<file path="config.mk">
export PLATFORM = ihp-sg13g2
export DESIGN_NAME = wb_req_master
export DESIGN_NICKNAME = d
export VERILOG_FILES = /design/src/rtl/wb_req_master_pkg.sv /design/src/rtl/wb_req_fifo.sv /design/src/rtl/wb_req_master.sv
export SDC_FILE = /design/constraint.sdc
export NUM_CORES = 1
export LEC_CHECK = 0
export BUFFER_PORTS_ARGS = -buffer_cell sg13g2_buf_4
export CAP_MARGIN = 10
export CORE_MARGIN = 20
export CORE_UTILIZATION = 50
export DETAILED_ROUTE_END_ITERATION = 8
export PLACE_DENSITY = 0.76
export SLEW_MARGIN = 30
export SYNTH_ARGS = -nofsm -noshare
export SYNTH_HDL_FRONTEND = slang
export SYNTH_SLANG_ARGS = --single-unit
</file>
<file path="constraint.sdc">
create_clock -name clk_i -period 3.05 [get_ports clk_i]
set_clock_uncertainty 0.1 [all_clocks]
set_input_delay 0.1525 -clock clk_i [delete_from_list [all_inputs] [get_ports clk_i]]
set_output_delay 0.1525 -clock clk_i [all_outputs]
set_load 0.05 [all_outputs]
</file>
<file path="src/rtl/wb_req_master_pkg.sv">
// ---------------------------------------------------------------------------
// wb_master_pkg
// Shared types and constants for the Wishbone request master.
//   wb_req_t       : one queued request {we, addr, data, sel} (69 bits)
//   wb_mst_state_e : bus FSM states
//   WB_AW/WB_DW/WB_SW : address, data and byte-select widths
// ---------------------------------------------------------------------------
package wb_master_pkg;

    localparam int WB_AW = 32;
    localparam int WB_DW = 32;
    localparam int WB_SW = 4;

    typedef struct packed {
        logic             we;
        logic [WB_AW-1:0] addr;
        logic [WB_DW-1:0] data;
        logic [WB_SW-1:0] sel;
    } wb_req_t;

    typedef enum logic [1:0] {
        IDLE = 2'd0,
        BUS  = 2'd1,
        RSP  = 2'd2
    } wb_mst_state_e;

endpackage

</file>
<file path="src/rtl/wb_req_fifo.sv">
// ---------------------------------------------------------------------------
// wb_req_fifo
// Synchronous command FIFO of wb_req_t entries. Head entry is presented
// combinationally on o_rdata; o_pop advances past it.
//   i_clk, i_rst_n : clock, asynchronous active-low reset (pointers only)
//   i_push, i_wdata: write an entry (ignored when full)
//   i_pop          : drop the head entry (ignored when empty)
//   o_rdata        : head entry
//   o_full, o_empty: occupancy flags
// ---------------------------------------------------------------------------
module wb_req_fifo
    import wb_master_pkg::*;
#(
    parameter int DEPTH = 4
) (
    input  logic    i_clk,
    input  logic    i_rst_n,
    input  logic    i_push,
    input  wb_req_t i_wdata,
    input  logic    i_pop,
    output wb_req_t o_rdata,
    output logic    o_full,
    output logic    o_empty
);

    localparam int AW = $clog2(DEPTH);
    localparam logic [AW:0] PTR_ONE = {{AW{1'b0}}, 1'b1};

    // Pointers carry one extra MSB so full and empty are distinguishable.
    logic [AW:0] r_wptr;
    logic [AW:0] r_rptr;
    wb_req_t     r_mem [DEPTH];

    logic w_do_push;
    logic w_do_pop;

    assign w_do_push = i_push & ~o_full;
    assign w_do_pop  = i_pop & ~o_empty;

    always_ff @(posedge i_clk or negedge i_rst_n) begin
        if (!i_rst_n) begin
            r_wptr <= '0;
            r_rptr <= '0;
        end else begin
            if (w_do_push) r_wptr <= r_wptr + PTR_ONE;
            if (w_do_pop)  r_rptr <= r_rptr + PTR_ONE;
        end
    end

    // Storage needs no reset: entries are only visible between the pointers.
    always_ff @(posedge i_clk) begin
        if (w_do_push) r_mem[r_wptr[AW-1:0]] <= i_wdata;
    end

    assign o_rdata = r_mem[r_rptr[AW-1:0]];
    assign o_empty = (r_wptr == r_rptr);
    assign o_full  = (r_wptr[AW] != r_rptr[AW]) &&
                     (r_wptr[AW-1:0] == r_rptr[AW-1:0]);

endmodule

</file>
<file path="src/rtl/wb_req_master.sv">
// ---------------------------------------------------------------------------
// wb_req_master
// Wishbone classic-cycle master. Requests are queued in wb_req_fifo and
// issued one bus cycle at a time; each produces exactly one response
// (read data, bus error or timeout) on the rsp_* valid/ready port.
//   clk_i, rst_i               : clock, asynchronous active-low reset
//   req_valid_i/req_ready_o    : request handshake (ready = FIFO not full)
//   req_we_i/addr/data/sel     : request fields
//   rsp_valid_o/rsp_ready_i    : response handshake
//   rsp_data_o/err_o/timeout_o : response fields
//   wb_*                       : Wishbone master port
//   busy_o                     : FIFO non-empty or FSM not idle
// ---------------------------------------------------------------------------
module wb_req_master
    import wb_master_pkg::*;
#(
    parameter int FIFO_DEPTH = 4,
    parameter int TIMEOUT    = 255
) (
    input  logic             clk_i,
    input  logic             rst_i,
    input  logic             req_valid_i,
    output logic             req_ready_o,
    input  logic             req_we_i,
    input  logic [WB_AW-1:0] req_addr_i,
    input  logic [WB_DW-1:0] req_data_i,
    input  logic [WB_SW-1:0] req_sel_i,
    output logic             rsp_valid_o,
    input  logic             rsp_ready_i,
    output logic [WB_DW-1:0] rsp_data_o,
    output logic             rsp_err_o,
    output logic             rsp_timeout_o,
    output logic [WB_AW-1:0] wb_addr_o,
    output logic [WB_DW-1:0] wb_data_o,
    output logic [WB_SW-1:0] wb_sel_o,
    output logic             wb_we_o,
    output logic             wb_cyc_o,
    output logic             wb_stb_o,
    input  logic [WB_DW-1:0] wb_data_i,
    input  logic             wb_ack_i,
    input  logic             wb_err_i,
    output logic             busy_o
);

    // Counter value seen on the TIMEOUT-th edge with cyc high.
    localparam logic [15:0] TMO_LAST = 16'(TIMEOUT - 1);

    wb_mst_state_e    r_state;
    logic [15:0]      r_tmo_cnt;
    logic [WB_AW-1:0] r_wb_addr;
    logic [WB_DW-1:0] r_wb_data;
    logic [WB_SW-1:0] r_wb_sel;
    logic             r_wb_we;
    logic             r_wb_cyc;
    logic             r_rsp_valid;
    logic [WB_DW-1:0] r_rsp_data;
    logic             r_rsp_err;
    logic             r_rsp_tmo;

    wb_req_t w_req_in;
    wb_req_t w_head;
    logic    w_full;
    logic    w_empty;
    logic    w_start;

    assign w_req_in = '{we: req_we_i, addr: req_addr_i, data: req_data_i, sel: req_sel_i};

    // A new cycle starts from IDLE, or straight out of RSP on the
    // acceptance edge, whenever a request is waiting.
    assign w_start = ~w_empty &&
                     ((r_state == IDLE) || (r_state == RSP && rsp_ready_i));

    wb_req_fifo #(
        .DEPTH (FIFO_DEPTH)
    ) u_fifo (
        .i_clk   (clk_i),
        .i_rst_n (rst_i),
        .i_push  (req_valid_i),
        .i_wdata (w_req_in),
        .i_pop   (w_start),
        .o_rdata (w_head),
        .o_full  (w_full),
        .o_empty (w_empty)
    );

    always_ff @(posedge clk_i or negedge rst_i) begin
        if (!rst_i) begin
            r_state     <= IDLE;
            r_tmo_cnt   <= '0;
            r_wb_addr   <= '0;
            r_wb_data   <= '0;
            r_wb_sel    <= '0;
            r_wb_we     <= 1'b0;
            r_wb_cyc    <= 1'b0;
            r_rsp_valid <= 1'b0;
            r_rsp_data  <= '0;
            r_rsp_err   <= 1'b0;
            r_rsp_tmo   <= 1'b0;
        end else begin
            case (r_state)
                IDLE: ;
                BUS: begin
                    if (wb_err_i) begin
                        r_wb_cyc    <= 1'b0;
                        r_rsp_valid <= 1'b1;
                        r_rsp_err   <= 1'b1;
                        r_state     <= RSP;
                    end else if (wb_ack_i) begin
                        r_wb_cyc    <= 1'b0;
                        r_rsp_valid <= 1'b1;
                        r_rsp_data  <= r_wb_we ? '0 : wb_data_i;
                        r_state     <= RSP;
                    end else if (r_tmo_cnt == TMO_LAST) begin
                        r_wb_cyc    <= 1'b0;
                        r_rsp_valid <= 1'b1;
                        r_rsp_tmo   <= 1'b1;
                        r_state     <= RSP;
                    end else begin
                        r_tmo_cnt <= r_tmo_cnt + 16'd1;
                    end
                end
                RSP: begin
                    if (rsp_ready_i) begin
                        r_rsp_valid <= 1'b0;
                        r_rsp_data  <= '0;
                        r_rsp_err   <= 1'b0;
                        r_rsp_tmo   <= 1'b0;
                        r_state     <= IDLE;
                    end
                end
                default: r_state <= IDLE;
            endcase

            // Launch overrides the IDLE fallback taken on response acceptance.
            if (w_start) begin
                r_wb_addr <= w_head.addr;
                r_wb_data <= w_head.data;
                r_wb_sel  <= w_head.sel;
                r_wb_we   <= w_head.we;
                r_wb_cyc  <= 1'b1;
                r_tmo_cnt <= '0;
                r_state   <= BUS;
            end
        end
    end

    assign req_ready_o   = ~w_full;
    assign rsp_valid_o   = r_rsp_valid;
    assign rsp_data_o    = r_rsp_data;
    assign rsp_err_o     = r_rsp_err;
    assign rsp_timeout_o = r_rsp_tmo;
    assign wb_addr_o     = r_wb_addr;
    assign wb_data_o     = r_wb_data;
    assign wb_sel_o      = r_wb_sel;
    assign wb_we_o       = r_wb_we;
    assign wb_cyc_o      = r_wb_cyc;
    assign wb_stb_o      = r_wb_cyc;
    assign busy_o        = ~w_empty || (r_state != IDLE);

endmodule

</file>
==> flow_summary.toml, run 1 <==
[run_status]
status = "complete, no violations"

[cts]
clock_path_buffers = 3
clkLatencyLatePin_ns = 0.33
htree_levels = 3
cts-root-buf = "buf_8"
cts_tree = "built"
clkTransAtPathRegs_ns = 0.03
cts_sinks = 405
cts.repair.resized = 0
cts_buffers = 60

[synth]
postSynthAreaPerCell_um2 = 28.48
ys_warn_count = 1
synth_flop_cell = "dfrbpq_1"
synthesis.area_mm2 = 0.03150
yosysSeqAreaShare_pct = 62.98
ys_ff_latch = 405
ys_types = 29
postSynthCellCount = 1106

[job]
maxCapViolCount = 0

[power_and_ir_drop]
power_leakage_uw = 1.663
ir_worst_vdd_mv = 6.612
powerDensity_mw_per_mm2 = 570.1
power_uw = 23460

[global_routing]
antenna_found_initial = 0
grt_pass1_vias = 11669
overflow = 0
grt_max_degree = 9
grt_pass1_wl_um = 85270
track_usage_pct = 8.488

[floorplanning]
die_h_um = 291.0
start_util_pct = 51.17
die-area_mm2 = 0.08469
tap_cells = 0
num_rows = 65
coreArea_mm2 = 0.06156
die_x_um = 291.0
ios = 215

[timing]
hold_viol = 0
rsz0062_at_grt = "no"
tns_ns = 0
fmax_ghz = 0.4658
finalSetupViolCount = 0
worst_pin_slew_ns = 0.6894
period_needed_ns = 2.147
maxSlewViolCount = 0
fin_crit_sh_pct = 70.39
drv_fanout = 0
slew_headroom_pct = 72.51
finalHoldWorstSlack_ns = 0.04359

[worst_setup_path]
worstSetupEndpointType = "flip-flop"
crit_family = "buffers and inverters"
cp_max_fo = 7
cp-start-kind = "flip-flop"
crit_start = "u_fifo.r_rptr[0]"
critPathRequiredTime_ns = 3.16
critical-path-max-stage-delay_ns = 0.34
cp_slowest_cell = "buf_1"
crit_path_frequent_cell = "buf_1"
reg2reg_from = "u_fifo.r_rptr[0]"
critPathKind = "reg2reg"
critPathArrivalTime_ns = 2.26
cp_num_buf_inv = 4
worstPathCellList = "buf_1 -> buf_1 -> buf_1 -> buf_1 -> mux4_1 -> mux2_1"

[placed_design]
dp_hpwl_um = 41380
place_congestion = 0.5445
numPortBuffers = 214
placed_cells = 1640

[worst_hold_path]
hold_class = "in2reg"
min_from = "wb_ack_i"

[cells_and_area]
antennaDiodeCount = 0
drive_above_1_share_pct = 16.07
finalNetCount = 1914
layoutNonFillerInstCount = 1811
area_growth_pct = 30.61
fin_util_pct = 66.84

[routing]
avgRoutedWirePerCell_um = 30.84
drc = 0
drt-vias-per-instance = 5.709
firstDrtPassIters = 4
metal3_length_um = 25850
drtIter0Drc = 376
wl_metal2_um = 29660
ant_nets = 0
highest_layer = "Metal4"
vias = 10339
wl_metal4_um = 345
routed_wl_um = 55850
per-layer routing:
layer	global-route usage (%)	up-vias
Metal1	-	5530
Metal2	20.40	4738
Metal3	14.16	71
Metal4	0	0
Metal5	0	-
worst reg2reg max path, stage by stage, from the launching register on:
cell      delay, ns
dfrbpq_1       0.24
buf_1          0.28
buf_1          0.31
buf_1          0.33
buf_1          0.35
mux4_1         0.32
mux2_1         0.11
repair_timing:
| action | CTS | global route |
|---|---|---|
| endpoints found under the hold margin | 319 | 0 |
| setup endpoints to repair | 0 | 0 |
| setup buffers | 0 | 0 |
| hold buffers | 105 | 0 |
where the power goes:
group / switching, µW / internal [µW] / total (µW)
Clock: 1510 / 2890 / 4390
Sequential: 944 / 10800 / 11700
Combinational: 3220 / 4100 / 7320
Total: 5670 / 17800 / 23500
final cells by class:
class / count / area (µm²)
multi-input combinational: 619 / 10770
fill: 2533 / 20420
tie: 276 / 2003
clock buffer: 66 / 2776
sequential: 405 / 19840
timing repair buffer: 439 / 5728
inverter: 6 / 32.66
synth_stat cells, types with 7 or more instances:
| cell type | n | area share [%] |
|---|---|---|
| buf_4 | 9 | 0.41 |
| nand2_1 | 74 | 1.7 |
| nand3_1 | 10 | 0.29 |
| buf_1 | 26 | 0.60 |
| xnor2_1 | 12 | 0.55 |
| xor2_1 | 13 | 0.60 |
| nand4_1 | 8 | 0.28 |
| mux4_1 | 69 | 8.3 |
| mux2_1 | 345 | 20 |
| buf_8 | 7 | 0.52 |
| buf_2 | 31 | 0.89 |
| o21ai_1 | 39 | 1.1 |
| dfrbpq_1 | 405 | 63 |
| nor2_1 | 22 | 0.51 |
logic make-up after synthesis:
family | share of synthesized area [%]
buffers and inverters | 2.822
XOR/XNOR | 1.152
flip-flops | 62.98
AO/OA/AOI/OAI | 1.301
AND/OR/NAND/NOR | 3.507
multiplexers | 28.22
other | 0.02304
path summary, 6_finish.rpt:
| check | to | slack (ns) | cells past startpoint |
|---|---|---|---|
| max in group asynchronous | rsp_data_o[1] | 1.77 | 6 |
| hold / removal | rsp_timeout_o | 0.04 | 4 |
| min in group asynchronous | wb_addr_o[7] | 0.31 | 2 |
| hold reg to reg | rsp_data_o[14] | 0.19 | 2 |
| setup reg to reg | wb_data_o[22] | 0.90 | 6 |
| setup / recovery | wb_data_o[22] | 0.90 | 6 |
layout by cell type, fill, tap and decap left out, types with 22 or more instances in the layout:
master         instances
dfrbpq_1             405
mux2_1               345
tiehi                276
buf_4                215
buf_1                111
dlygate4sd3_1        105
nand2_1               74
mux4_1                69
buf_16                56
o21ai_1               39
nor2_1                22
sequential cells by signal, indices dropped and copies added, names as in the netlist:
register / cells
wb_data_o: 32
rsp_valid_o: 1
wb_sel_o: 4
wb_cyc_o: 1
wb_we_o: 1
u_fifo.r_wptr: 3
rsp_data_o: 32
r_state: 2
wb_addr_o: 32
r_tmo_cnt: 16
u_fifo.r_rptr: 3
rsp_timeout_o: 1
u_fifo.r_mem: 276
rsp_err_o: 1
stage by stage:
stage               setup slack, ns  cell area [µm²]
floorplan                     1.672            33500
global placement             0.9574            36660
detailed placement           0.9206            36660
CTS                          0.9001            41150
global route                 0.8141            41150
finish                       0.9031            41150
Note: power is estimated with default switching activity, not from simulation.
==> run 2: changes to the inputs <==
Settings changed: ABC_AREA from default to 1, PLACE_DENSITY 0.76 to 0.78.
Clock period 3.05 ns to 1.7 ns, I/O delays scaled along.
==> run 2 against run 1 <==
Effect of this change:
- utilization decreased by 1.3 points
- sequential power rose by 73%
- clock-buffer cell count did not move
- total power up 72%
- via count up 43%
- critical path depth grew 3
- cell count grew 42%
- worst setup slack lost 0.77 ns
- critical endpoint is now u_fifo.r_mem[1][12]
==> flow_summary.toml, run 2 <==
[run_status]
status = "complete, no violations"

[synth]
synth_comb_area_leader = "compound AO/OA/AOI/OAI gates"
synth.area.mux_share_pct = 0
synth-xor-area-share_pct = 0.3539
yosysTopAreaCellShare_pct = 60.47
synthTopCellsByArea = "dfrbpq_1 (60%), o21ai_1 (8.7%), nand2_1 (6.6%)"
ys_ff_latch = 405
postSynthAreaPerCell_um2 = 18.11
yosysSeqAreaShare_pct = 60.47
yosys.area.top_type = "dfrbpq_1"
ys_warn_count = 1
yosysMostFrequentCell = "dfrbpq_1"
synth_compound_area_share_pct = 15.77
synth_flop_cell = "dfrbpq_1"
synthesis.area_mm2 = 0.03282
synth_commonest_cells = "dfrbpq_1 (405), o21ai_1 (316), nand2_1 (297), nand2b_1 (140), inv_1 (125)"
ys_types = 28
postSynthCellCount = 1812
synthSimpleGateAreaFrac_pct = 15.24

[floorplanning]
num_rows = 67
start_util_pct = 50.65
coreArea_mm2 = 0.06479
tap_cells = 0
die-area_mm2 = 0.08773
die_x_um = 296.2
die_h_um = 296.2
ios = 215

[routing]
firstDrtPassIters = 5
routed_wl_um = 68370
drt-vias-per-instance = 5.727
drtIter0Drc = 825
drc = 0
vias = 14764
avgRoutedWirePerCell_um = 26.52
ant_nets = 0

[cts]
clkTransAtPathRegs_ns = 0.03
clkLatencyLatePin_ns = 0.34
cts-root-buf = "buf_8"
clock_path_buffers = 3
cts_tree = "built"
htree_levels = 3
cts_sinks = 405
cts_buffers = 60

[worst_setup_path]
worstPathCellList = "xnor2_1 -> nand3b_1 -> nand2_2 -> nor2_2 -> nand2_2 -> buf_2 -> buf_1 -> nand2_1 -> o21ai_1"
crit_family = "simple AND/OR/NAND/NOR gates"
critPathKind = "reg2reg"
r2r_slack_ns = 0.13
cp_num_buf_inv = 2
critPathArrivalTime_ns = 1.67
cp_max_fo = 8
critical-path-max-stage-delay_ns = 0.23
cp-start-kind = "flip-flop"
critPathRequiredTime_ns = 1.80
crit_path_frequent_cell = "nand2_2"
worstSetupEndpointType = "flip-flop"
cp_slowest_cell = "dfrbpq_1"

[timing]
fmax_ghz = 0.6378
maxSlewViolCount = 0
tns_ns = 0
slew_headroom_pct = 89.25
hold_viol = 0
fin_ws_ns = 0.1322
worst_pin_slew_ns = 0.2697
finalSetupViolCount = 0
drv_fanout = 0
period_needed_ns = 1.568
fin_crit_sh_pct = 92.23

[power_and_ir_drop]
power_uw = 40310
powerDensity_mw_per_mm2 = 950.0
power_leakage_uw = 1.743
ir_worst_vdd_mv = 20.54

[global_routing]
grt_pass1_vias = 15091
grt_max_degree = 9
overflow = 0
grt_pass1_wl_um = 105700
antenna_found_initial = 0
track_usage_pct = 10.01

[placed_design]
dp_hpwl_um = 50600
dp_slack_ns = 0.04249
numPortBuffers = 214
place_congestion = 0.6163

[cells_and_area]
layout_commonest_cell = "dfrbpq_1"
drive_above_1_share_pct = 13.73
antennaDiodeCount = 0
nFillCells = 2977
area_growth_pct = 29.32
fin_util_pct = 65.49
largest_reg_flops = 276
finalNetCount = 2681
final_cell_mix = "dfrbpq_1 (405), o21ai_1 (316), nand2_1 (297), tiehi (276), buf_4 (219)"

[worst_hold_path]
hold_class = "reg2reg"

[job]
maxCapViolCount = 0
-- run 2: changes by cell type after synthesis, sizes merged, moves of 69 or more --
cell	previous run	this run
a21o	0	70
a21oi	5	74
inv	6	128
mux2	345	0
mux4	69	0
nand2	75	304
nand2b	1	140
nand3	10	107
o21ai	39	316
-- run 2: power breakdown --
group          total (µW)  switching, µW  internal (µW)
sequential          20200           1450          18700
clock                7920           2740           5180
combinational       12200           7270           4930
total               40300          11500          28800
-- run 2: metrics by stage --
stage	std cells	hold slack (ns)	cell area [µm²]
2_1_floorplan	2087	0.06679	34810
3_3_place_gp	2403	0.1557	37860
3_5_place_dp	2404	0.1569	37870
4_1_cts	2576	0.1500	42380
5_1_grt	2578	0.1618	42440
6_report	2578	0.1847	42440
-- run 2: cell type report --
type / instances / area (µm²) / share of cell area (%)
multi-input cells: 1148 / 10290 / 24.26
clock buffers: 66 / 2776 / 6.542
flip-flops and latches: 405 / 19840 / 46.75
repair buffers: 555 / 6819 / 16.07
inverters: 128 / 702.2 / 1.655
tie cells: 276 / 2003 / 4.720
-- run 2: per-layer routing --
metal	wire, µm	global-route usage (%)	vias up
Metal5	64	0	-
Metal3	29990	15.84	347
Metal4	2390	0.2968	6
Metal1	-	-	7631
Metal2	35920	24.85	6780
-- run 2: repair_timing --
item / in CTS / in global routing
endpoints found under the setup margin: 0 / 66
gates resized for setup: 0 / 18
setup buffers: 0 / 2
endpoints found under the hold margin: 317 / 0
hold buffers: 106 / 0
-- run 2: worst paths after layout --
check                               startpoint                   to  cells past startpoint
max in group asynchronous                rst_i        wb_data_o[29]                      4
min                        u_fifo.r_mem[1][38]  u_fifo.r_mem[1][38]                      2
min in group asynchronous                rst_i        r_tmo_cnt[10]                      2
max                           u_fifo.r_wptr[1]  u_fifo.r_mem[1][12]                      9
min reg2reg                u_fifo.r_mem[1][38]  u_fifo.r_mem[1][38]                      2
max reg2reg                   u_fifo.r_wptr[1]  u_fifo.r_mem[1][12]                      9
-- run 2: kinds of logic after synthesis --
group,Yosys count
xor gates and xnor gates,8
DFF,405
AOI/OAI and AO/OA,529
buffers and inverters,258
other,1
and+or+nand+nor,611
-- run 2: tightest hold or removal path: cells and delay by family, from the launching register on --
family | cells | cell delay (ns)
flip-flops | 1 | 0.17
AND/OR/NAND/NOR | 1 | 0.04
AO/OA/AOI/OAI | 1 | 0.04
==> run 3: changes to the inputs <==
Settings changed: PLACE_DENSITY 0.78 to 0.75.
Clock period 1.7 ns to 1.47 ns, I/O delays scaled along.
==> run 3 against run 2 <==
Effect of this change:
- sequential cell count unchanged
- critical endpoint is now u_fifo.r_mem[1][33]
- critical path type unchanged
- cell count up 1.2%
- non-clock buffer count is 30 higher
- cell area up 3.0%
- sequential share of layout area is 1.3 points lower
- global-route usage shrank 0.17 points
- clock-buffer cell count unchanged
==> flow_summary.toml, run 3 (same netlist as run 2, synthesis figures left out) <==
[placed_design]
numPortBuffers = 214
dp_hpwl_um = 49520
place_congestion = 0.6051
placed_cell_area_mm2 = 0.03864
dp_slack_ns = -0.01262

[floorplanning]
start_util_pct = 50.65
die-area_mm2 = 0.08773
tap_cells = 0
num_rows = 67
die_x_um = 296.2
coreArea_mm2 = 0.06479
ios = 215
die_h_um = 296.2

[cells_and_area]
drive_above_1_share_pct = 19.44
finalNetCount = 2711
nFillCells = 2970
antennaDiodeCount = 0
design_area_mm2 = 0.04371
final_cell_mix = "dfrbpq_1 (400), o21ai_1 (316), tiehi (276), buf_4 (254), nand2_1 (227)"
largest_reg_flops = 276
area_growth_pct = 33.19
register_area_mm2 = 0.01985
layout_commonest_cell = "dfrbpq_1"
multi_input_area_mm2 = 0.01057

[cts]
htree_levels = 3
cts-root-buf = "buf_8"
clkLatencyLatePin_ns = 0.34
clock_path_buffers = 3
clkTransAtPathRegs_ns = 0.03
cts_tree = "built"
cts_sinks = 405
cts_buffers = 60

[worst_setup_path]
worstSetupEndpointType = "flip-flop"
r2r_slack_ns = 0.02
critPathKind = "reg2reg"
cp_max_fo = 7
critPathRequiredTime_ns = 1.56
critPathArrivalTime_ns = 1.54
cp-start-kind = "flip-flop"
r2r_cells = 10

[timing]
maxSlewViolCount = 0
fin_crit_sh_pct = 98.75
fin_ws_ns = 0.01842
hold_viol = 0
rsz0062_at_grt = "yes"
drv_fanout = 0
finalSetupViolCount = 0
worst_pin_slew_ns = 0.3017
period_needed_ns = 1.452
fmax_ghz = 0.6889
tns_ns = 0
slew_headroom_pct = 87.97

[global_routing]
grt_pass1_wl_um = 104200
grt_max_degree = 9
overflow = 0
track_usage_pct = 9.845
grt_pass1_vias = 15187
antenna_found_initial = 0

[run_status]
status = "complete, no violations"

[routing]
routed_wl_um = 68130
avgRoutedWirePerCell_um = 26.12
metal3_length_um = 29260
drc = 0
firstDrtPassIters = 4
drtIter0Drc = 729
wl_metal2_um = 36920
drt-vias-per-instance = 5.660
ant_nets = 0
vias = 14762
wl_metal4_um = 1936

[job]
maxCapViolCount = 0

[worst_hold_path]
hold_class = "reg2reg"
whs_path_depth = 2

[power_and_ir_drop]
power_leakage_uw = 1.678
power_uw = 47860
ir_worst_vdd_mv = 37.59
powerDensity_mw_per_mm2 = 1095
[run 3: changes by cell type in the layout (fill, tap and decap cells not counted), moves of 2 or more]
| cell | previous run | this run |
|---|---|---|
| nand2_2 | 7 | 77 |
| buf_4 | 219 | 254 |
| buf_1 | 178 | 135 |
| nor3_2 | 2 | 4 |
| buf_2 | 42 | 51 |
| nor3_1 | 11 | 9 |
| dfrbpq_2 | 0 | 5 |
| nand2_1 | 297 | 227 |
| buf_8 | 20 | 48 |
| dfrbpq_1 | 405 | 400 |
[run 3: repair_timing]
| item | CTS | global route |
|---|---|---|
| setup endpoints to repair | 20 | 327 |
| gates resized for setup | 3 | 86 |
| pin swaps | 1 | 16 |
| hold buffers | 106 | 0 |
| setup buffers | 2 | 9 |
| endpoints found under the hold margin | 326 | 0 |
[run 3: stage by stage]
stage          utilization (%)  hold slack (ns)  std cells
2_1_floorplan                -          0.05529       2087
3_3_place_gp             59.64           0.1443       2425
3_5_place_dp             59.64           0.1470       2425
4_1_cts                  66.64           0.1575       2599
5_1_grt                  67.46           0.1717       2608
6_report                 67.46           0.1825       2608
[run 3: routing by layer]
| layer | share of wire, % | track usage, % |
|---|---|---|
| Metal3 | 43 | 15.51 |
| Metal4 | 2.8 | 0.2968 |
| Metal5 | 0.015 | 0 |
| Metal2 | 54 | 24.51 |
[run 3: path summary, 6_finish.rpt]
kind                                        to                 from
setup / recovery           u_fifo.r_mem[1][33]     u_fifo.r_rptr[1]
hold / removal             u_fifo.r_mem[0][25]  u_fifo.r_mem[0][25]
setup reg to reg           u_fifo.r_mem[1][33]     u_fifo.r_rptr[1]
hold reg to reg            u_fifo.r_mem[0][25]  u_fifo.r_mem[0][25]
max in group asynchronous        rsp_data_o[4]                rst_i
min in group asynchronous       rsp_data_o[10]                rst_i
[run 3: final cells by class]
class	instances	area share, %
flip-flops and latches	405	45.41
multi-input cells	1148	24.19
repair buffers	585	17.85
clock buffers	66	6.351
tie cells	276	4.583
inverters	128	1.611
[run 3: worst max-delay path, cell delays in order (launching register included)]
cell	delay, ns
dfrbpq_2	0.21
xnor2_1	0.12
nand3b_1	0.17
nand2_2	0.09
nor2_2	0.08
nand2_2	0.05
buf_4	0.11
buf_4	0.12
buf_1	0.12
nand2_1	0.08
o21ai_1	0.07
[run 3: power breakdown]
part	total (µW)	internal [µW]	switching, µW
Sequential	23400	21700	1740
Clock	9170	5990	3180
Combinational	15300	6620	8640
